This design was run with modified .lib files in place of the original ASAP7 PDK's. Gate delays, capacitances and power were changed (see the excerpt below), so these are not the results of the original ASAP7. The PDK's .lef, .gds and wire RC files are unchanged.

`src/rtl/hazard_ctrl_if.sv`:
```
// rtl/hazard_ctrl_if.sv - pipeline-to-hazard-scheduler signal bundle
interface hazard_ctrl_if;
    logic [4:0] id_rs1;
    logic [4:0] id_rs2;
    logic       id_rs1_used;
    logic       id_rs2_used;
    logic       ex_valid;
    logic       ex_regwrite;
    logic       ex_memread;
    logic       ex_muldiv;
    logic       ex_redirect;
    logic [4:0] ex_dst;
    logic       mem_valid;
    logic       mem_regwrite;
    logic [4:0] mem_dst;
    logic       wb_valid;
    logic       wb_regwrite;
    logic [4:0] wb_dst;
    logic       dmem_req;
    logic       dmem_ack;
    logic [1:0] fwd_rs1_sel;
    logic [1:0] fwd_rs2_sel;
    logic       stall_if;
    logic       stall_id;
    logic       stall_ex;
    logic       stall_mem;
    logic       bubble_ex;
    logic       bubble_mem;
    logic       bubble_wb;
    logic       flush_if_id;

    modport slave (
        input  id_rs1, id_rs2, id_rs1_used, id_rs2_used,
        input  ex_valid, ex_regwrite, ex_memread, ex_muldiv, ex_redirect, ex_dst,
        input  mem_valid, mem_regwrite, mem_dst,
        input  wb_valid, wb_regwrite, wb_dst,
        input  dmem_req, dmem_ack,
        output fwd_rs1_sel, fwd_rs2_sel,
        output stall_if, stall_id, stall_ex, stall_mem,
        output bubble_ex, bubble_mem, bubble_wb, flush_if_id
    );

    modport master (
        output id_rs1, id_rs2, id_rs1_used, id_rs2_used,
        output ex_valid, ex_regwrite, ex_memread, ex_muldiv, ex_redirect, ex_dst,
        output mem_valid, mem_regwrite, mem_dst,
        output wb_valid, wb_regwrite, wb_dst,
        output dmem_req, dmem_ack,
        input  fwd_rs1_sel, fwd_rs2_sel,
        input  stall_if, stall_id, stall_ex, stall_mem,
        input  bubble_ex, bubble_mem, bubble_wb, flush_if_id
    );
endinterface

```
`src/rtl/hazard_ctrl.sv`:
```
// rtl/hazard_ctrl.sv - forwarding, stall, bubble and flush scheduler for the 5-stage pipeline
module hazard_ctrl #(
    parameter int MULDIV_LAT = 4,
    parameter int CNT_W      = 3
) (
    input  logic          clk,
    input  logic          reset,
    hazard_ctrl_if.slave  hz
);

    typedef enum logic [1:0] {
        RUN     = 2'd0,
        MEMWAIT = 2'd1,
        MDBUSY  = 2'd2
    } state_t;

    state_t             state, state_n;
    logic [CNT_W-1:0]   cnt, cnt_n;

    logic ex_m1, ex_m2, mem_m1, mem_m2, wb_m1, wb_m2;
    logic load_use;
    logic [1:0] sel1, sel2;

    always_comb begin
        ex_m1  = hz.ex_valid  && hz.ex_regwrite  && (hz.ex_dst  == hz.id_rs1) && (hz.id_rs1 != 5'd0) && hz.id_rs1_used;
        ex_m2  = hz.ex_valid  && hz.ex_regwrite  && (hz.ex_dst  == hz.id_rs2) && (hz.id_rs2 != 5'd0) && hz.id_rs2_used;
        mem_m1 = hz.mem_valid && hz.mem_regwrite && (hz.mem_dst == hz.id_rs1) && (hz.id_rs1 != 5'd0) && hz.id_rs1_used;
        mem_m2 = hz.mem_valid && hz.mem_regwrite && (hz.mem_dst == hz.id_rs2) && (hz.id_rs2 != 5'd0) && hz.id_rs2_used;
        wb_m1  = hz.wb_valid  && hz.wb_regwrite  && (hz.wb_dst  == hz.id_rs1) && (hz.id_rs1 != 5'd0) && hz.id_rs1_used;
        wb_m2  = hz.wb_valid  && hz.wb_regwrite  && (hz.wb_dst  == hz.id_rs2) && (hz.id_rs2 != 5'd0) && hz.id_rs2_used;
        sel1 = ex_m1 ? 2'd1 : mem_m1 ? 2'd2 : wb_m1 ? 2'd3 : 2'd0;
        sel2 = ex_m2 ? 2'd1 : mem_m2 ? 2'd2 : wb_m2 ? 2'd3 : 2'd0;
        load_use = hz.ex_memread && (ex_m1 || ex_m2);
    end

    always_ff @(posedge clk) begin
        if (reset) begin
            state <= RUN;
            cnt   <= '0;
        end else begin
            state <= state_n;
            cnt   <= cnt_n;
        end
    end

    // The memory-ack cycle of MEMWAIT unfreezes EX, so it takes the same
    // mul/div-start, redirect and load-use decisions as a RUN cycle.
    always_comb begin
        state_n        = state;
        cnt_n          = cnt;
        hz.fwd_rs1_sel = 2'd0;
        hz.fwd_rs2_sel = 2'd0;
        hz.stall_if    = 1'b0;
        hz.stall_id    = 1'b0;
        hz.stall_ex    = 1'b0;
        hz.stall_mem   = 1'b0;
        hz.bubble_ex   = 1'b0;
        hz.bubble_mem  = 1'b0;
        hz.bubble_wb   = 1'b0;
        hz.flush_if_id = 1'b0;
        if (!reset) begin
            hz.fwd_rs1_sel = sel1;
            hz.fwd_rs2_sel = sel2;
            if (state == MDBUSY) begin
                hz.stall_if   = 1'b1;
                hz.stall_id   = 1'b1;
                hz.stall_ex   = 1'b1;
                hz.bubble_mem = 1'b1;
                cnt_n         = cnt - CNT_W'(1);
                if (cnt <= CNT_W'(1))
                    state_n = RUN;
            end else if ((state == MEMWAIT && !hz.dmem_ack) ||
                         (state == RUN && hz.dmem_req && !hz.dmem_ack)) begin
                hz.stall_if  = 1'b1;
                hz.stall_id  = 1'b1;
                hz.stall_ex  = 1'b1;
                hz.stall_mem = 1'b1;
                hz.bubble_wb = 1'b1;
                state_n      = MEMWAIT;
            end else begin
                state_n = RUN;
                if (hz.ex_valid && hz.ex_muldiv) begin
                    hz.stall_if   = 1'b1;
                    hz.stall_id   = 1'b1;
                    hz.stall_ex   = 1'b1;
                    hz.bubble_mem = 1'b1;
                    cnt_n         = CNT_W'(MULDIV_LAT - 1);
                    if (MULDIV_LAT > 1)
                        state_n = MDBUSY;
                end else if (hz.ex_redirect) begin
                    hz.flush_if_id = 1'b1;
                    hz.bubble_ex   = 1'b1;
                end else if (load_use) begin
                    hz.stall_if  = 1'b1;
                    hz.stall_id  = 1'b1;
                    hz.bubble_ex = 1'b1;
                end
            end
        end
    end

endmodule

```
`src/flat_wrapper.sv`:
```
// flat-port wrapper written by rule: the top's interface ports become plain ports
module hazard_ctrl_flat 
#(
    parameter int MULDIV_LAT = 4,
    parameter int CNT_W      = 3
)
  (clk, reset, hz_id_rs1, hz_id_rs2, hz_id_rs1_used, hz_id_rs2_used, hz_ex_valid, hz_ex_regwrite, hz_ex_memread, hz_ex_muldiv, hz_ex_redirect, hz_ex_dst, hz_mem_valid, hz_mem_regwrite, hz_mem_dst, hz_wb_valid, hz_wb_regwrite, hz_wb_dst, hz_dmem_req, hz_dmem_ack, hz_fwd_rs1_sel, hz_fwd_rs2_sel, hz_stall_if, hz_stall_id, hz_stall_ex, hz_stall_mem, hz_bubble_ex, hz_bubble_mem, hz_bubble_wb, hz_flush_if_id);
  hazard_ctrl_if hz_i ();
  input  logic clk;
  input  logic reset;
  input wire logic [$bits(hz_i.id_rs1)-1:0] hz_id_rs1;
  input wire logic [$bits(hz_i.id_rs2)-1:0] hz_id_rs2;
  input wire logic [$bits(hz_i.id_rs1_used)-1:0] hz_id_rs1_used;
  input wire logic [$bits(hz_i.id_rs2_used)-1:0] hz_id_rs2_used;
  input wire logic [$bits(hz_i.ex_valid)-1:0] hz_ex_valid;
  input wire logic [$bits(hz_i.ex_regwrite)-1:0] hz_ex_regwrite;
  input wire logic [$bits(hz_i.ex_memread)-1:0] hz_ex_memread;
  input wire logic [$bits(hz_i.ex_muldiv)-1:0] hz_ex_muldiv;
  input wire logic [$bits(hz_i.ex_redirect)-1:0] hz_ex_redirect;
  input wire logic [$bits(hz_i.ex_dst)-1:0] hz_ex_dst;
  input wire logic [$bits(hz_i.mem_valid)-1:0] hz_mem_valid;
  input wire logic [$bits(hz_i.mem_regwrite)-1:0] hz_mem_regwrite;
  input wire logic [$bits(hz_i.mem_dst)-1:0] hz_mem_dst;
  input wire logic [$bits(hz_i.wb_valid)-1:0] hz_wb_valid;
  input wire logic [$bits(hz_i.wb_regwrite)-1:0] hz_wb_regwrite;
  input wire logic [$bits(hz_i.wb_dst)-1:0] hz_wb_dst;
  input wire logic [$bits(hz_i.dmem_req)-1:0] hz_dmem_req;
  input wire logic [$bits(hz_i.dmem_ack)-1:0] hz_dmem_ack;
  output wire logic [$bits(hz_i.fwd_rs1_sel)-1:0] hz_fwd_rs1_sel;
  output wire logic [$bits(hz_i.fwd_rs2_sel)-1:0] hz_fwd_rs2_sel;
  output wire logic [$bits(hz_i.stall_if)-1:0] hz_stall_if;
  output wire logic [$bits(hz_i.stall_id)-1:0] hz_stall_id;
  output wire logic [$bits(hz_i.stall_ex)-1:0] hz_stall_ex;
  output wire logic [$bits(hz_i.stall_mem)-1:0] hz_stall_mem;
  output wire logic [$bits(hz_i.bubble_ex)-1:0] hz_bubble_ex;
  output wire logic [$bits(hz_i.bubble_mem)-1:0] hz_bubble_mem;
  output wire logic [$bits(hz_i.bubble_wb)-1:0] hz_bubble_wb;
  output wire logic [$bits(hz_i.flush_if_id)-1:0] hz_flush_if_id;
  assign hz_i.id_rs1 = hz_id_rs1;
  assign hz_i.id_rs2 = hz_id_rs2;
  assign hz_i.id_rs1_used = hz_id_rs1_used;
  assign hz_i.id_rs2_used = hz_id_rs2_used;
  assign hz_i.ex_valid = hz_ex_valid;
  assign hz_i.ex_regwrite = hz_ex_regwrite;
  assign hz_i.ex_memread = hz_ex_memread;
  assign hz_i.ex_muldiv = hz_ex_muldiv;
  assign hz_i.ex_redirect = hz_ex_redirect;
  assign hz_i.ex_dst = hz_ex_dst;
  assign hz_i.mem_valid = hz_mem_valid;
  assign hz_i.mem_regwrite = hz_mem_regwrite;
  assign hz_i.mem_dst = hz_mem_dst;
  assign hz_i.wb_valid = hz_wb_valid;
  assign hz_i.wb_regwrite = hz_wb_regwrite;
  assign hz_i.wb_dst = hz_wb_dst;
  assign hz_i.dmem_req = hz_dmem_req;
  assign hz_i.dmem_ack = hz_dmem_ack;
  assign hz_fwd_rs1_sel = hz_i.fwd_rs1_sel;
  assign hz_fwd_rs2_sel = hz_i.fwd_rs2_sel;
  assign hz_stall_if = hz_i.stall_if;
  assign hz_stall_id = hz_i.stall_id;
  assign hz_stall_ex = hz_i.stall_ex;
  assign hz_stall_mem = hz_i.stall_mem;
  assign hz_bubble_ex = hz_i.bubble_ex;
  assign hz_bubble_mem = hz_i.bubble_mem;
  assign hz_bubble_wb = hz_i.bubble_wb;
  assign hz_flush_if_id = hz_i.flush_if_id;
  hazard_ctrl #(.MULDIV_LAT(MULDIV_LAT), .CNT_W(CNT_W)) u_core (.clk(clk), .reset(reset), .hz(hz_i));
endmodule
```
`config.mk`:
```
export PLATFORM = asap7
export DESIGN_NAME = hazard_ctrl_flat
export DESIGN_NICKNAME = d
export VERILOG_FILES = /design/src/rtl/hazard_ctrl_if.sv /design/src/rtl/hazard_ctrl.sv /design/src/flat_wrapper.sv
export SDC_FILE = /design/constraint.sdc
export NUM_CORES = 1
export LEC_CHECK = 0
export ABC_AREA = 1
export BC_NLDM_LIB_FILES = /design/modified/asap7sc7p5t_AO_RVT_FF_nldm_211120.lib /design/modified/asap7sc7p5t_INVBUF_RVT_FF_nldm_220122.lib /design/modified/asap7sc7p5t_OA_RVT_FF_nldm_211120.lib /design/modified/asap7sc7p5t_SIMPLE_RVT_FF_nldm_211120.lib /design/modified/asap7sc7p5t_SEQ_RVT_FF_nldm_220123.lib
export BUFFER_PORTS_ARGS = -buffer_cell BUFx2_ASAP7_75t_R
export CELL_PAD_IN_SITES_DETAIL_PLACEMENT = 0
export CELL_PAD_IN_SITES_GLOBAL_PLACEMENT = 2
export CORE_MARGIN = 1.2
export CORE_UTILIZATION = 32
export CORNER = BC
export CTS_CLUSTER_DIAMETER = 25
export DETAILED_ROUTE_END_ITERATION = 10
export GPL_TIMING_DRIVEN = 0
export PLACE_DENSITY = 0.92
export SLEW_MARGIN = 20
export SYNTH_ARGS = -nofsm -noshare
export SYNTH_HDL_FRONTEND = slang
export SYNTH_SLANG_ARGS = --single-unit
export TNS_END_PERCENT = 30
```
`constraint.sdc`:
```
# times in ps, capacitances in fF
create_clock -name clk -period 305 [get_ports clk]
set_clock_uncertainty 20 [all_clocks]
set_input_delay 45.75 -clock clk [delete_from_list [all_inputs] [get_ports clk]]
set_output_delay 45.75 -clock clk [all_outputs]
set_load 10 [all_outputs]
```
`asap7_excerpts/config.mk`:
```
# Some lines of asap7/config.mk
# The design's config.mk overrides what is set with ?=.
export DONT_USE_CELLS          = *x1p*_ASAP7* *xp*_ASAP7*
export DONT_USE_CELLS          += SDF* ICG*
export MIN_ROUTING_LAYER       ?= M2
export MIN_CLK_ROUTING_LAYER   ?= M4
export MAX_ROUTING_LAYER       ?= M7
```
`asap7_excerpts/tech.lef`:
```
# Some lines of asap7/lef/asap7_tech_1x_201209.lef
LAYER M1
  TYPE ROUTING ;
  DIRECTION VERTICAL ;
  PITCH 0.036 ;
  WIDTH 0.018 ;
END M1
LAYER M2
  TYPE ROUTING ;
  DIRECTION HORIZONTAL ;
  WIDTH 0.018 ;
  PITCH 0.045 0.036 ;
END M2
LAYER M3
  TYPE ROUTING ;
  DIRECTION VERTICAL ;
  PITCH 0.036 ;
  WIDTH 0.018 ;
END M3
LAYER M4
  TYPE ROUTING ;
  DIRECTION HORIZONTAL ;
  PITCH 0.048 ;
  WIDTH 0.024 ;
END M4
LAYER M5
  TYPE ROUTING ;
  DIRECTION VERTICAL ;
  PITCH 0.048 ;
  WIDTH 0.024 ;
END M5
LAYER M6
  TYPE ROUTING ;
  DIRECTION HORIZONTAL ;
  PITCH 0.064 ;
  WIDTH 0.032 ;
END M6
LAYER M7
  TYPE ROUTING ;
  DIRECTION VERTICAL ;
  PITCH 0.064 ;
  WIDTH 0.032 ;
  TYPE ROUTING ;
  DIRECTION VERTICAL ;
END M7
# Some lines of asap7/lef/asap7sc7p5t_28_R_1x_220121a.lef
SITE asap7sc7p5t
  CLASS CORE ;
  SIZE 0.054 BY 0.270 ;
END asap7sc7p5t
```
`asap7_excerpts/setRC.tcl`:
```
# Some lines of asap7/setRC.tcl
# Resistance in kohm and capacitance in fF, per um of wire. Final timing uses extracted values instead.
set_layer_rc -layer M2 -resistance 4.62311E-02 -capacitance 1.84542E-01
set_layer_rc -layer M3 -resistance 3.63251E-02 -capacitance 1.53955E-01
set_layer_rc -layer M4 -resistance 2.03083E-02 -capacitance 1.89434E-01
set_layer_rc -layer M5 -resistance 1.93005E-02 -capacitance 1.71593E-01
set_layer_rc -layer M6 -resistance 1.18619E-02 -capacitance 1.76146E-01
set_layer_rc -layer M7 -resistance 1.25311E-02 -capacitance 1.47030E-01
set_wire_rc -signal -resistance 3.23151E-02 -capacitance 1.73323E-01
set_wire_rc -clock -resistance 5.13971E-02 -capacitance 1.44549E-01
```
`asap7_excerpts/modified/cells.lib`:
```
/* modified .lib: these are not the original PDK's values */
/* An excerpt, not the whole library; the values are the modified ones that the flow read. Cells:
   for some kinds of gate, the type with the most total area after synthesis of the first run. Some
   cells of the worst setup path after synthesis of the first run are included. Delay tables are
   given for some arcs of that path, cut to the rows and columns near its slews and loads. Further
   tables are examples, with their first few index points only. All files have the units and
   conditions of the first. Everything else is left out. */
/* /design/modified/asap7sc7p5t_AO_RVT_FF_nldm_211120.lib (modified) */
library (asap7sc7p5t_AO_RVT_FF_nldm_211120) {
  delay_model : table_lookup;
  capacitive_load_unit (1,ff);
  leakage_power_unit : "1pW";
  time_unit : "1ps";
  voltage_unit : "1V";
  nom_voltage : 0.77;
  lu_table_template (delay_template_7x7_x1) {
    variable_1 : input_net_transition;
    variable_2 : total_output_net_capacitance;
  }
  cell (AO21x1_ASAP7_75t_R) {
    area : 0.08748;
    leakage_power () {
      value : 42.6479;
    }
    pin (Y) {
      direction : output;
      function : "(A1 * A2) + (B)";
      timing () {
        related_pin : "A1";
        timing_sense : positive_unate;
        timing_type : combinational;
        cell_rise (delay_template_7x7_x1) {
          index_1 ("5, 10, 20");
          index_2 ("0.72, 1.44, 2.88");
          values ( \
            "10.9519, 12.9723, 16.5911", \
            "11.7317, 13.7554, 17.3694", \
            "13.0228, 15.0835, 18.736" \
          );
        }
      }
    }
    pin (A1) {
      direction : input;
      capacitance : 0.539407;
    }
    pin (A2) {
      direction : input;
      capacitance : 0.551731;
    }
    pin (B) {
      direction : input;
      capacitance : 0.551983;
    }
  }
}
/* /design/modified/asap7sc7p5t_INVBUF_RVT_FF_nldm_220122.lib (modified) */
library (asap7sc7p5t_INVBUF_RVT_FF_nldm_211120) {
  lu_table_template (delay_template_7x7_x1) {
    variable_1 : input_net_transition;
    variable_2 : total_output_net_capacitance;
  }
  cell (BUFx12f_ASAP7_75t_R) {
    area : 0.26244;
    leakage_power () {
      value : 386.176;
    }
    pin (Y) {
      direction : output;
      function : "A";
    }
    pin (A) {
      direction : input;
      capacitance : 2.99201;
    }
  }
  cell (BUFx2_ASAP7_75t_R) {
    area : 0.0729;
    pin (Y) {
      direction : output;
      function : "A";
      timing () {
        related_pin : "A";
        timing_sense : positive_unate;
        timing_type : combinational;
        cell_rise (delay_template_7x7_x1) {
          index_1 ("40, 80, 160");
          index_2 ("5.76, 11.52, 23.04");
          values ( \
            "24.5616, 31.61, 45.3514", \
            "29.0738, 36.0699, 49.8949", \
            "34.9265, 41.9172, 55.6507" \
          );
        }
      }
    }
    pin (A) {
      direction : input;
      capacitance : 0.663598;
    }
  }
  cell (INVx1_ASAP7_75t_R) {
    area : 0.04374;
    leakage_power () {
      value : 32.29;
    }
    pin (Y) {
      direction : output;
      function : "!A";
      timing () {
        related_pin : "A";
        timing_sense : negative_unate;
        timing_type : combinational;
        cell_rise (delay_template_7x7_x1) {
          index_1 ("5, 10, 20");
          index_2 ("0.72, 1.44");
          values ( \
            "6.641, 9.16615", \
            "8.53086, 11.3164", \
            "11.2054, 14.9054" \
          );
        }
      }
    }
    pin (A) {
      direction : input;
      capacitance : 0.738413;
    }
  }
}
/* /design/modified/asap7sc7p5t_OA_RVT_FF_nldm_211120.lib (modified) */
library (asap7sc7p5t_OA_RVT_FF_nldm_211120) {
  lu_table_template (delay_template_7x7_x1) {
    variable_1 : input_net_transition;
    variable_2 : total_output_net_capacitance;
  }
  power_lut_template (power_template_7x7_x1) {
    variable_1 : input_transition_time;
    variable_2 : total_output_net_capacitance;
  }
  cell (OAI21x1_ASAP7_75t_R) {
    area : 0.11664;
    leakage_power () {
      value : 49.4503;
    }
    pin (Y) {
      direction : output;
      function : "(!A1 * !A2) + (!B)";
      timing () {
        related_pin : "A2";
        timing_sense : negative_unate;
        timing_type : combinational;
        cell_rise (delay_template_7x7_x1) {
          index_1 ("5, 10");
          index_2 ("2.88, 5.76, 11.52, 23.04");
          values ( \
            "9.10393, 14.1629, 24.2379, 44.3729", \
            "9.944, 15.0103, 25.1, 45.2452" \
          );
        }
        cell_fall (delay_template_7x7_x1) {
          index_1 ("10, 20");
          index_2 ("1.44, 2.88, 5.76");
          values ( \
            "5.94979, 7.9686, 11.9571", \
            "7.0064, 9.22261, 13.3578" \
          );
        }
      }
      internal_power () {
        related_pin : "B";
        when : "(!A1 * A2)";
        rise_power (power_template_7x7_x1) {
          index_1 ("5, 10");
          index_2 ("0.72, 1.44, 2.88");
          values ( \
            "0.578347, 0.58953, 0.605084", \
            "0.564949, 0.571697, 0.585955" \
          );
        }
      }
    }
    pin (A1) {
      direction : input;
      capacitance : 1.05333;
    }
    pin (A2) {
      direction : input;
      capacitance : 0.917082;
    }
    pin (B) {
      direction : input;
      capacitance : 1.17206;
    }
  }
}
/* /design/modified/asap7sc7p5t_SIMPLE_RVT_FF_nldm_211120.lib (modified) */
library (asap7sc7p5t_SIMPLE_RVT_FF_nldm_250407) {
  lu_table_template (delay_template_7x7) {
    variable_1 : input_net_transition;
    variable_2 : total_output_net_capacitance;
  }
  power_lut_template (power_template_7x7) {
    variable_1 : input_transition_time;
    variable_2 : total_output_net_capacitance;
  }
  cell (AND2x2_ASAP7_75t_R) {
    area : 0.08748;
    cell_leakage_power : 47.5225;
    leakage_power () {
      value : 47.5225;
    }
    pin (Y) {
      direction : output;
      function : "(A * B)";
      timing () {
        related_pin : "A";
        timing_sense : positive_unate;
        timing_type : combinational;
        cell_rise (delay_template_7x7) {
          index_1 ("5, 10, 20");
          index_2 ("1.44, 2.88");
          values ( \
            "13.1938, 15.453", \
            "14.0745, 16.3315", \
            "15.6461, 17.9151" \
          );
        }
      }
      internal_power () {
        related_pin : "B";
        rise_power (power_template_7x7) {
          index_1 ("5, 10, 20");
          index_2 ("1.44, 2.88");
          values ( \
            "0.473529, 0.489342", \
            "0.466368, 0.48019", \
            "0.457357, 0.465907" \
          );
        }
      }
    }
    pin (A) {
      direction : input;
      capacitance : 0.475043;
    }
    pin (B) {
      direction : input;
      capacitance : 0.484689;
    }
  }
  cell (NAND2x2_ASAP7_75t_R) {
    area : 0.1458;
    cell_leakage_power : 100.772;
    leakage_power () {
      value : 100.772;
    }
    pin (Y) {
      direction : output;
      function : "(!A) + (!B)";
      timing () {
        related_pin : "B";
        timing_sense : negative_unate;
        timing_type : combinational;
        cell_fall (delay_template_7x7) {
          index_1 ("10, 20");
          index_2 ("1.44, 2.88");
          values ( \
            "6.59026, 8.51526", \
            "7.97042, 10.5121" \
          );
        }
      }
    }
    pin (A) {
      direction : input;
      capacitance : 2.26702;
    }
    pin (B) {
      direction : input;
      capacitance : 2.3995;
    }
  }
  cell (NOR2x1_ASAP7_75t_R) {
    area : 0.08748;
    cell_leakage_power : 24.3126;
    leakage_power () {
      value : 24.3126;
    }
    pin (Y) {
      direction : output;
      function : "(!A * !B)";
      timing () {
        related_pin : "B";
        timing_sense : negative_unate;
        timing_type : combinational;
        cell_fall (delay_template_7x7) {
          index_1 ("5, 10");
          index_2 ("0.72, 1.44");
          values ( \
            "4.84226, 6.3739", \
            "5.95874, 7.62075" \
          );
        }
      }
      internal_power () {
        related_pin : "B";
        rise_power (power_template_7x7) {
          index_1 ("5, 10, 20");
          index_2 ("0.72, 1.44, 2.88");
          values ( \
            "0.402116, 0.411409, 0.418883", \
            "0.391784, 0.399491, 0.409647", \
            "0.389958, 0.393869, 0.400346" \
          );
        }
      }
    }
    pin (A) {
      direction : input;
      capacitance : 0.926024;
    }
    pin (B) {
      direction : input;
      capacitance : 0.938561;
    }
  }
  cell (XOR2x1_ASAP7_75t_R) {
    area : 0.17496;
    cell_leakage_power : 109.876;
    leakage_power () {
      value : 109.876;
    }
    pin (Y) {
      direction : output;
      function : "(A * !B) + (!A * B)";
      timing () {
        related_pin : "A";
        timing_sense : non_unate;
        timing_type : combinational;
        cell_rise (delay_template_7x7) {
          index_1 ("5, 10");
          index_2 ("0.72, 1.44");
          values ( \
            "10.1586, 12.6242", \
            "11.5736, 14.0504" \
          );
        }
      }
    }
    pin (A) {
      direction : input;
      capacitance : 1.81948;
    }
    pin (B) {
      direction : input;
      capacitance : 1.8157;
    }
  }
}
/* /design/modified/asap7sc7p5t_SEQ_RVT_FF_nldm_220123.lib (modified) */
library (asap7sc7p5t_SEQ_RVT_FF_nldm_220123) {
  lu_table_template (delay_template_7x7) {
    variable_1 : input_net_transition;
    variable_2 : total_output_net_capacitance;
  }
  cell (DFFHQNx1_ASAP7_75t_R) {
    area : 0.2916;
    leakage_power () {
      value : 132.614;
    }
    pin (QN) {
      direction : output;
      function : "IQN";
      timing () {
        related_pin : "CLK";
        timing_sense : non_unate;
        timing_type : rising_edge;
        cell_rise (delay_template_7x7) {
          index_1 ("5, 10, 20");
          index_2 ("0.72, 1.44, 2.88");
          values ( \
            "34.0924, 37.4571, 42.9582", \
            "35.6811, 39.0055, 44.5129", \
            "38.2706, 41.6373, 47.1374" \
          );
        }
      }
    }
    pin (CLK) {
      direction : input;
      capacitance : 0.490689;
    }
    pin (D) {
      direction : input;
      capacitance : 0.584069;
    }
    ff (IQN,IQNN) {
      clocked_on : "CLK";
      next_state : "!D";
    }
  }
}
```
(results with the modified .lib)
# Cells and area after synthesis of the first run, for the excerpt's cell types
# synth_cell_usage
cell_type,count,total_area_um2
NOR2x1,67,5.861
AND2x2,24,2.100
OAI21x1,14,1.633
DFFHQNx1,5,1.458
NAND2x2,5,0.729
INVx1,15,0.656
AO21x1,6,0.525
XOR2x1,2,0.350
BUFx12f,1,0.262
BUFx2,2,0.146
other types (12),52,5.861
total,193,19.581

# Slew, load and delay along the worst setup path after synthesis of the first run
# Ideal clock, no wire load.
# synth_launch
path_kind,input port to output port
input_arrival_ps,45.8
# synth_path_arcs
cell_type,pins,edge_in_out,input_slew_ps,load_fF,cell_delay_ps,out_arrival_ps
AND2x2,A->Y,rise->rise,0.0,0.94,11.5,57.3
NOR2x1,B->Y,rise->fall,6.3,0.93,5.6,62.8
NOR2x1,A->Y,fall->rise,7.7,2.40,10.1,72.9
NAND2x2,B->Y,rise->fall,14.8,1.89,7.9,80.8
NOR2x2,B->Y,fall->rise,9.9,2.93,8.1,88.9
OAI21x1,A2->Y,rise->fall,10.8,1.83,6.6,95.5
OAI21x1,A2->Y,fall->rise,9.1,10.66,23.4,118.9
BUFx2,A->Y,rise->rise,45.7,10.00,30.4,149.3
# synth_path_end
arrival_ps,149.3
t_required_ps,239.3
setup_slack_ps,89.9

(results with the modified .lib)
==> qor.yml, run 1 <==
status: "complete, no violations"
crit_fanout: 7
worst-setup-path-type: "reg2out"
p_leak_uw: 0.00997
fin_crit_sh_pct: 75.8
grt_max_degree: 11
cts_max_level: 1
wl_m2_um: 148
layout_commonest_cell: "NOR2x1"
die_area_um2: 104
synth_top_area_share_pct: 29.9
finalMaxSlewViolations: 0
synth_area_um2: 19.6
cts_tree: "done"
drv_cap: 0
fmax_mhz: 4330
vias: 1563
rows: 28
overflow: 0
vdd.ir_drop.worst_mv: 0.735
cts_inserted_buffers: 3
drcViolationCount: 0
worstSkewPairLatency_ps: 24
die_y_um: 10.2
ys_seq_area_share_pct: 7.45
synth.area.top_cells: "NOR2x1 30%, AND2x2 11%, OAI21x1 8.3%"
syn2layout_area_growth_pct: 28.4
postCtsSetupRepairBufs: 0
grt_usage_pct: 4.58
post-synth-top-area-cell: "NOR2x1"
regToRegStartpoint: "u_core.state[1]"
max-slew-margin-rel_pct: 89.2
setup_viol: 0
synth_warnings: 1
tns_ps: 0
avgSynthCellArea_um2: 0.101
wire_per_inst_um: 1.26
rsz0062_at_grt: "false"
hold_slack_ps: 6.43
die_x_um: 10.2
worst_slew_pin_slew_ps: 34.4
hpwlAfterDp_um: 358
nNetsFinal: 288
cellPowerDensity_mw_per_mm2: 5110
grt_pass1_vias: 1492
drt_iter0_markers: 6
drive_above_1_share_pct: 47.8
syn_nets: 233
antenna_cells: 0
clkTransAtPathRegs_ps: 8
period_minus_slack_ps: 231
rrSetupSlack_ps: 162
drt-vias-per-instance: 5.16
start_kind: "flip-flop"
critPathRequiredTime_ps: 239
layout_common_cells: "67 x NOR2x1, 56 x BUFx2, 24 x AND2x2, 15 x INVx1, 14 x OAI21x1"
ys_ff_latch: 5
cp.arrival_ps: 165
drt_wl_total_um: 381
cts.sinks: 5
grt_first_pass_wirelength_um: 608
io_pins: 52
hold_path_class: "in2reg"
root_buffer: "BUFx2"
place_congestion: 0.538
yosysUniqueCellTypes: 22
endpoint_kind: "primary output"
postCtsHoldBufs: 0
wl_m4_um: 37
m3_length_um: 162
portBuffers: 50
crit_path_start: "u_core.state[1]"
cts_buffer_depth: 2
syn_inst: 193
post_cts_resize_count: 0
drt_pass1_iterations: 3
hold_viol: 0
fp.coreArea_um2: 58.8
postRouteAntennaNets: 0
min-delay-start: "reset"
initial_core_util_pct: 33.3
-- flip-flops by register name, indices dropped and copies added, names as in the netlist --
signal	cells
u_core.cnt	3
u_core.state	2
-- cell type report --
class                   instances  area (um^2)
repair buffers                 50         3.65
plain buffers                   3        0.408
clock buffers                   4        0.292
fillers                       348         33.6
flip-flops and latches          5         1.46
multi-input cells             158         16.3
well taps                      56         1.63
inverters                      27         1.40
-- where the power goes --
group / internal [uW] / leakage [uW] / switching (uW)
Sequential: 20.9 / 0.000715 / 1.81
Clock: 11.4 / 0.000129 / 10.8
Combinational: 31.1 / 0.00913 / 52.6
Total: 63.3 / 0.00997 / 65.3
-- cell usage after synthesis (all sizes together) --
master / n
AND3: 3
OA21: 7
NAND2: 10
INV: 27
OAI21: 14
BUF: 3
AOI21: 4
AND2: 26
AO21: 6
NOR2: 77
DFFHQN: 5
OAI22: 5
NAND3: 4
XOR2: 2
-- layer usage --
| metal | part of all wire [%] | vias up | track usage, % |
|---|---|---|---|
| M1 | - | 702 | - |
| M5 | 8.4 | 0 | 2.69 |
| M4 | 9.7 | 33 | 1.55 |
| M6 | 0 | 0 | 0 |
| M2 | 39 | 751 | 9.84 |
| M7 | 0 | - | 0 |
| M3 | 43 | 77 | 8.39 |
-- cells by family after synthesis --
kind of cell / count (synthesis) / synth area share, %
flops: 5 / 7.45
xor+xnor: 2 / 1.79
buf+inv: 30 / 9.23
compound gates: 36 / 20.8
simple gates: 120 / 60.8
-- worst max-delay path: stages (launching register included) --
cell      delay (ps)
DFFHQNx1          45
INVx2              9
NOR2x1             7
OAI21x1           13
AND3x4            25
NAND2x2           11
OAI21x1            6
BUFx2             22
-- worst paths after layout --
kind,end,depth (start not counted)
max,hz_bubble_ex,7
min reg2reg,u_core.cnt[2],2
min,u_core.cnt[2],2
max reg2reg,u_core.cnt[1],7
-- through the flow --
step | setup slack (ps) | instances | power, uW | utilization, % | area [um^2]
3_3_place_gp | 74.3 | 299 | 107 | 42.3 | 24.9
6_report | 73.8 | 303 | 129 | 42.8 | 25.2
4_1_cts | 73.7 | 303 | 129 | 42.8 | 25.2
2_1_floorplan | 89.9 | 193 | 82.9 | - | 19.6
3_5_place_dp | 73.7 | 299 | 108 | 42.3 | 24.9
5_1_grt | 68.1 | 303 | 135 | 42.8 | 25.2
Note: power is estimated with default switching activity, not from simulation.
==> inputs of run 2 (changes only) <==
- CORE_UTILIZATION: 32 -> 30
- PLACE_DENSITY: 0.92 -> 0.88
- clock period: 305 -> 230 ps (I/O delays scaled with it)
(results with the modified .lib)
==> run 2 against run 1 <==
Critical path depth unchanged. First-iteration DRC count rose to 9.0 times the previous value. Sequential cell count unchanged. Total power rose by 32%. Register-to-register slack got worse by 75 ps. Sequential share of layout area about the same. Hold slack better by 0.67 ps. Worst setup slack lost 64 ps. Global-route usage is 0.12 points lower. Via count is 1.3% lower. Die area rose by 5.1%. Critical endpoint unchanged. Largest power group unchanged.
==> qor.yml, run 2 (synthesis results as in run 1) <==
crit_family: "flip-flops"  # unchanged
rows: 29  # was 28
fillCellCount: 373  # was 348
drt_iter0_markers: 54  # was 6
drt_pass1_iterations: 3  # unchanged
die_y_um: 10.5  # was 10.2 um
drt_wl_total_um: 386  # was 381 um
multi_input_area_um2: 16.3  # unchanged
die_area_um2: 110  # was 104 um^2
grt_usage_pct: 4.47  # was 4.58%
critPathRequiredTime_ps: 176  # was 239 ps
overflow: 0  # unchanged
hold_viol: 0  # unchanged
setup_viol: 0  # unchanged
die_x_um: 10.5  # was 10.2 um
cellPowerDensity_mw_per_mm2: 6720  # was 5110 mW/mm^2
tns_ps: 0  # unchanged
wl_m4_um: 45  # was 37 um
clkTransAtPathRegs_ps: 9  # was 8 ps
fin_crit_sh_pct: 95.8
worst-setup-path-type: "reg2out"  # unchanged
cts_max_level: 1  # unchanged
status: "complete, no violations"  # unchanged
root_buffer: "BUFx2"  # unchanged
portBuffers: 50  # unchanged
ff_latch_area_um2: 1.46  # unchanged
fmax_mhz: 4540
grt_pass1_vias: 1560  # was 1492
grt_max_degree: 11  # unchanged
drt-vias-per-instance: 5.04  # was 5.16
drcViolationCount: 0  # unchanged
syn2layout_area_growth_pct: 29.0  # was 28.4%
period_minus_slack_ps: 220
postCtsSetupRepairBufs: 0  # unchanged
crit_slowest_cell: "DFFHQNx1"  # unchanged
fp.coreArea_um2: 62.6  # was 58.8 um^2
place_congestion: 0.494  # was 0.538
largest_reg_flops: 3  # unchanged
totalPowerFinal_uw: 170  # was 129 uW
path_common_cell: "OAI21x1"  # unchanged
worst_slew_pin_slew_ps: 35.2  # was 34.4 ps
cts_buffer_depth: 2  # unchanged
path_cells: "INVx2, NOR2x1, OAI21x1, AND3x4, NAND2x2, OAI21x1, BUFx2"  # unchanged
grt_first_pass_wirelength_um: 642  # was 608 um
hold_path_class: "in2reg"  # unchanged
max-slew-margin-rel_pct: 89.0  # was 89.2%
post_cts_resize_count: 0  # unchanged
wl_m2_um: 155  # was 148 um
start_kind: "flip-flop"  # unchanged
largestRegisters: "u_core.cnt (3), u_core.state (2)"  # unchanged
postRouteAntennaNets: 0  # unchanged
drive_above_1_share_pct: 48.0  # was 47.8%
vias: 1543  # was 1563
nNetsFinal: 289  # was 288
antenna_cells: 0  # unchanged
cts_tree: "done"  # unchanged
cts.sinks: 5  # unchanged
critPathBufInv: 2  # unchanged
wire_per_inst_um: 1.26  # about the same
endpoint_kind: "primary output"  # unchanged
io_pins: 52  # unchanged
slowest_delay_ps: 45  # about the same
rsz0062_at_grt: "false"  # unchanged
cts_inserted_buffers: 3  # unchanged
rrSetupSlack_ps: 86  # was 162 ps
layout_common_cells: "67 x NOR2x1, 56 x BUFx2, 24 x AND2x2, 15 x INVx1, 14 x OAI21x1"  # unchanged
largest-register: "u_core.cnt"  # unchanged
m3_length_um: 164  # was 162 um
drv_cap: 0  # unchanged
worstSkewPairLatency_ps: 24  # about the same
layout_commonest_cell: "NOR2x1"  # unchanged
cp.arrival_ps: 166  # was 165 ps
initial_core_util_pct: 31.3  # was 33.3%
p_leak_uw: 0.0100  # was 0.00997 uW
finalMaxSlewViolations: 0  # unchanged
vdd.ir_drop.worst_mv: 2.20  # was 0.735 mV
hpwlAfterDp_um: 363  # was 358 um
crit_fanout: 7  # unchanged
==> run 2: cell count changes in the layout (fill, tap and decap cells not counted), sizes merged <==
cell,previous run,this run
INV,27,28
==> run 2: cell type report <==
| class | instances | area share, % |
|---|---|---|
| Inverter | 27 | 5.54 |
| Tap cell | 58 | 6.69 |
| Buffer | 3 | 1.62 |
| Sequential cell | 5 | 5.77 |
| Timing Repair Buffer | 51 | 14.7 |
| Clock inverter | 1 | 0.231 |
| Multi-Input combinational cell | 158 | 64.6 |
| Clock buffer | 3 | 0.866 |
==> run 2: power breakdown <==
group	leakage, uW	switching (uW)	internal [uW]
sequential	0.000715	2.38	27.7
combinational	0.00916	70.0	41.4
clock	0.000129	16.1	12.4
total	0.0100	88.4	81.4
==> run 2: metrics by stage <==
step	hold WS (ps)	util [%]	cells	cell area, um^2	setup WS [ps]
floorplan	19.6	-	193	19.6	37.1
global placement	21.4	39.8	301	24.9	21.2
detailed placement	21.3	39.8	301	24.9	21.1
CTS	6.55	40.4	306	25.3	8.64
global route	6.20	40.4	306	25.3	2.77
finish	7.10	40.4	306	25.3	9.66
==> run 2: worst reg2reg max path, stage delays in order, from the launching register on <==
cell and delay [ps]:
DFFHQNx1 44, INVx2 11, NOR2x1 8, OAI21x1 9
INVx2 10, NOR2x1 10, OA21x2 12, OA21x2 10
==> run 2: per-layer routing <==
layer	part of all wire, %	vias up	track usage, %
M1	-	703	-
M2	40	744	9.69
M7	0	-	0
M5	5.2	0	1.44
M6	0	0	0
M3	42	77	8.27
M4	12	19	2.45
==> run 2: worst paths after layout <==
check / start / to / depth (start not counted)
setup / recovery: u_core.state[1] / hz_bubble_ex / 7
hold / removal: hz_dmem_req / u_core.state[0] / 3
setup reg to reg: u_core.state[1] / u_core.cnt[0] / 7
hold reg to reg: u_core.cnt[2] / u_core.cnt[2] / 2
==> run 2: what timing repair did <==
item                       4_1_cts  5_1_grt
hold buffers                     1        0
setup endpoints to repair        0        0
hold endpoints to repair         2        0
==> inputs of run 3 (changes only) <==
- CORE_MARGIN: 1.2 -> 1
(results with the modified .lib)
==> run 3 against run 2 <==
Non-clock buffer count unchanged. Sequential power hardly changed. Sequential share of layout area hardly changed. Combinational power hardly changed. Sequential cell count is the same. Highest routed layer unchanged. Largest cell class unchanged. Clock power grew 5%. Cell count stayed put. Design area barely moved. Hold slack better by 0.69 ps. Register-to-register slack hardly changed. Maximum frequency increased by 0.31%. Utilization fell by 0.25 points.
==> qor.yml, run 3 (synthesis results as in run 1) <==
p_leak_uw: 0.0100  # about the same
fin_crit_sh_pct: 95.5  # was 95.8%
slowest_delay_ps: 45  # about the same
drt_wl_total_um: 383  # was 386 um
vias: 1561  # was 1543
drt_pass1_iterations: 2  # was 3
fp.coreArea_um2: 63.0  # was 62.6 um^2
postCtsSetupRepairBufs: 0  # unchanged
crit_slowest_cell: "DFFHQNx1"  # unchanged
grt_usage_pct: 5.08  # was 4.47%
setup_viol: 0  # unchanged
final_area_um2: 25.3  # about the same
cellPowerDensity_mw_per_mm2: 6790  # was 6720 mW/mm^2
drt_iter0_markers: 7  # was 54
nNetsFinal: 289  # unchanged
vdd.ir_drop.worst_mv: 1.14  # was 2.20 mV
hpwlAfterDp_um: 354  # was 363 um
layout_commonest_cell: "NOR2x1"  # unchanged
max-slew-margin-rel_pct: 89.5  # was 89.0%
crit_fanout: 7  # unchanged
grt_max_degree: 11  # unchanged
wire_per_inst_um: 1.25  # was 1.26 um
tns_ps: 0  # unchanged
drv_cap: 0  # unchanged
grt_first_pass_wirelength_um: 658  # was 642 um
r2r_cells: 7  # unchanged
drcViolationCount: 0  # unchanged
syn2layout_area_growth_pct: 29.1  # was 29.0%
root_buffer: "BUFx2"  # unchanged
rr_endpoint: "u_core.cnt[0]"  # unchanged
critPathRequiredTime_ps: 176  # about the same
path_cells: "INVx2, NOR2x1, OAI21x1, AND3x4, NAND2x2, OAI21x1, BUFx2"  # unchanged
post_cts_resize_count: 0  # unchanged
critPathBufInv: 2  # unchanged
multi_input_area_um2: 16.3  # unchanged
place_area_um2: 24.9  # unchanged
antenna_cells: 0  # unchanged
worst-setup-path-type: "reg2out"  # unchanged
finalMaxSlewViolations: 0  # unchanged
largestRegisters: "u_core.cnt (3), u_core.state (2)"  # unchanged
worst_slew_pin_slew_ps: 33.6  # was 35.2 ps
initial_core_util_pct: 31.1  # was 31.3%
die_y_um: 10.1  # was 10.5 um
layout_common_cells: "67 x NOR2x1, 57 x BUFx2, 24 x AND2x2, 15 x INVx1, 14 x OAI21x1"  # was 67 x NOR2x1, 56 x BUFx2, 24 x AND2x2, 15 x INVx1, 14 x OAI21x1
cp.arrival_ps: 165  # was 166 ps
endpoint_kind: "primary output"  # unchanged
start_kind: "flip-flop"  # unchanged
grt_pass1_vias: 1578  # was 1560
fmax_mhz: 4550  # was 4540 MHz
cts_buffer_depth: 2  # unchanged
min_to: "u_core.state[0]"  # unchanged
overflow: 0  # unchanged
drive_above_1_share_pct: 48.0  # unchanged
hold_path_class: "in2reg"  # unchanged
largest_reg_flops: 3  # unchanged
cts_inserted_buffers: 3  # unchanged
cts.sinks: 5  # unchanged
rows: 29  # unchanged
postRouteAntennaNets: 0  # unchanged
place_congestion: 0.505  # was 0.494
io_pins: 52  # unchanged
cts_tree: "done"  # unchanged
worstSkewPairLatency_ps: 24  # about the same
rsz0062_at_grt: "false"  # unchanged
rrSetupSlack_ps: 88  # was 86 ps
crit_family: "flip-flops"  # unchanged
min-delay-start: "hz_dmem_req"  # unchanged
path_common_cell: "OAI21x1"  # unchanged
drt-vias-per-instance: 5.10  # was 5.04
regToRegStartpoint: "u_core.state[1]"  # unchanged
die_area_um2: 102  # was 110 um^2
hold_viol: 0  # unchanged
status: "complete, no violations"  # unchanged
cts_max_level: 1  # unchanged
clkTransAtPathRegs_ps: 8  # was 9 ps
fillCellCount: 368  # was 373
portBuffers: 50  # unchanged
die_x_um: 10.1  # was 10.5 um
period_minus_slack_ps: 220  # about the same
largest-register: "u_core.cnt"  # unchanged
hold_depth: 3  # unchanged
ff_latch_area_um2: 1.46  # unchanged
==> run 3: cell count changes in the layout (fill, tap and decap cells not counted), sizes merged <==
cell	delta
BUF	+1
INV	-1
==> run 3: area by class of cell <==
class	count	share of cell area, %
Multi-Input combinational cell	158	64.5
Timing Repair Buffer	51	14.7
Tap cell	58	6.69
Sequential cell	5	5.77
Inverter	27	5.54
Buffer	3	1.61
Clock buffer	4	1.15
==> run 3: how the worst max path moves through the flow <==
stage | startpoint | cells after the start | endpoint | slack [ps]
final | u_core.state[1] | 7 | hz_bubble_ex | 10
after detailed placement | hz_id_rs2[3] | 10 | hz_stall_if | 21
after floorplan | u_core.state[0] | 6 | hz_stall_if | 37
after global routing | u_core.state[1] | 7 | hz_bubble_ex | 3
after global placement | hz_id_rs2[3] | 10 | hz_stall_if | 21
after CTS | u_core.state[1] | 7 | hz_bubble_ex | 9
==> run 3: repair_timing <==
action | CTS | global route
endpoints found under the hold margin | 2 | 0
setup endpoints to repair | 0 | 0
hold buffers | 1 | 0
==> run 3: power by group <==
part           switching (uW)  leakage (uW)  internal (uW)  total (uW)
registers                2.37      0.000715           27.7        30.1
clock network            14.8      0.000129           15.1        29.8
logic                    70.3       0.00916           41.4         112
==> run 3: per-stage QoR <==
step | utilization (%) | setup slack, ps | std cells | hold slack [ps] | power, uW
floorplan | - | 37.1 | 193 | 19.6 | 110
global placement | 39.6 | 21.5 | 301 | 21.2 | 142
detailed placement | 39.6 | 21.4 | 301 | 21.2 | 143
CTS | 40.1 | 9.14 | 306 | 7.57 | 173
global route | 40.1 | 3.43 | 306 | 7.81 | 180
finish | 40.1 | 10.3 | 306 | 7.79 | 172
==> run 3: per-layer routing <==
layer	vias to the layer above	wire, um	GRT usage, %
M6	0	0	0
M1	703	-	-
M3	74	176	9.54
M4	27	42	2.27
M5	0	21	2.24
M2	757	143	10.8
M7	-	0	0
==> run 3: worst reg2reg max path: stages (launching register included) <==
cell,delay [ps]
DFFHQNx1,44
INVx2,11
NOR2x1,8
OAI21x1,9
INVx2,10
NOR2x1,10
OA21x2,12
OA21x2,10
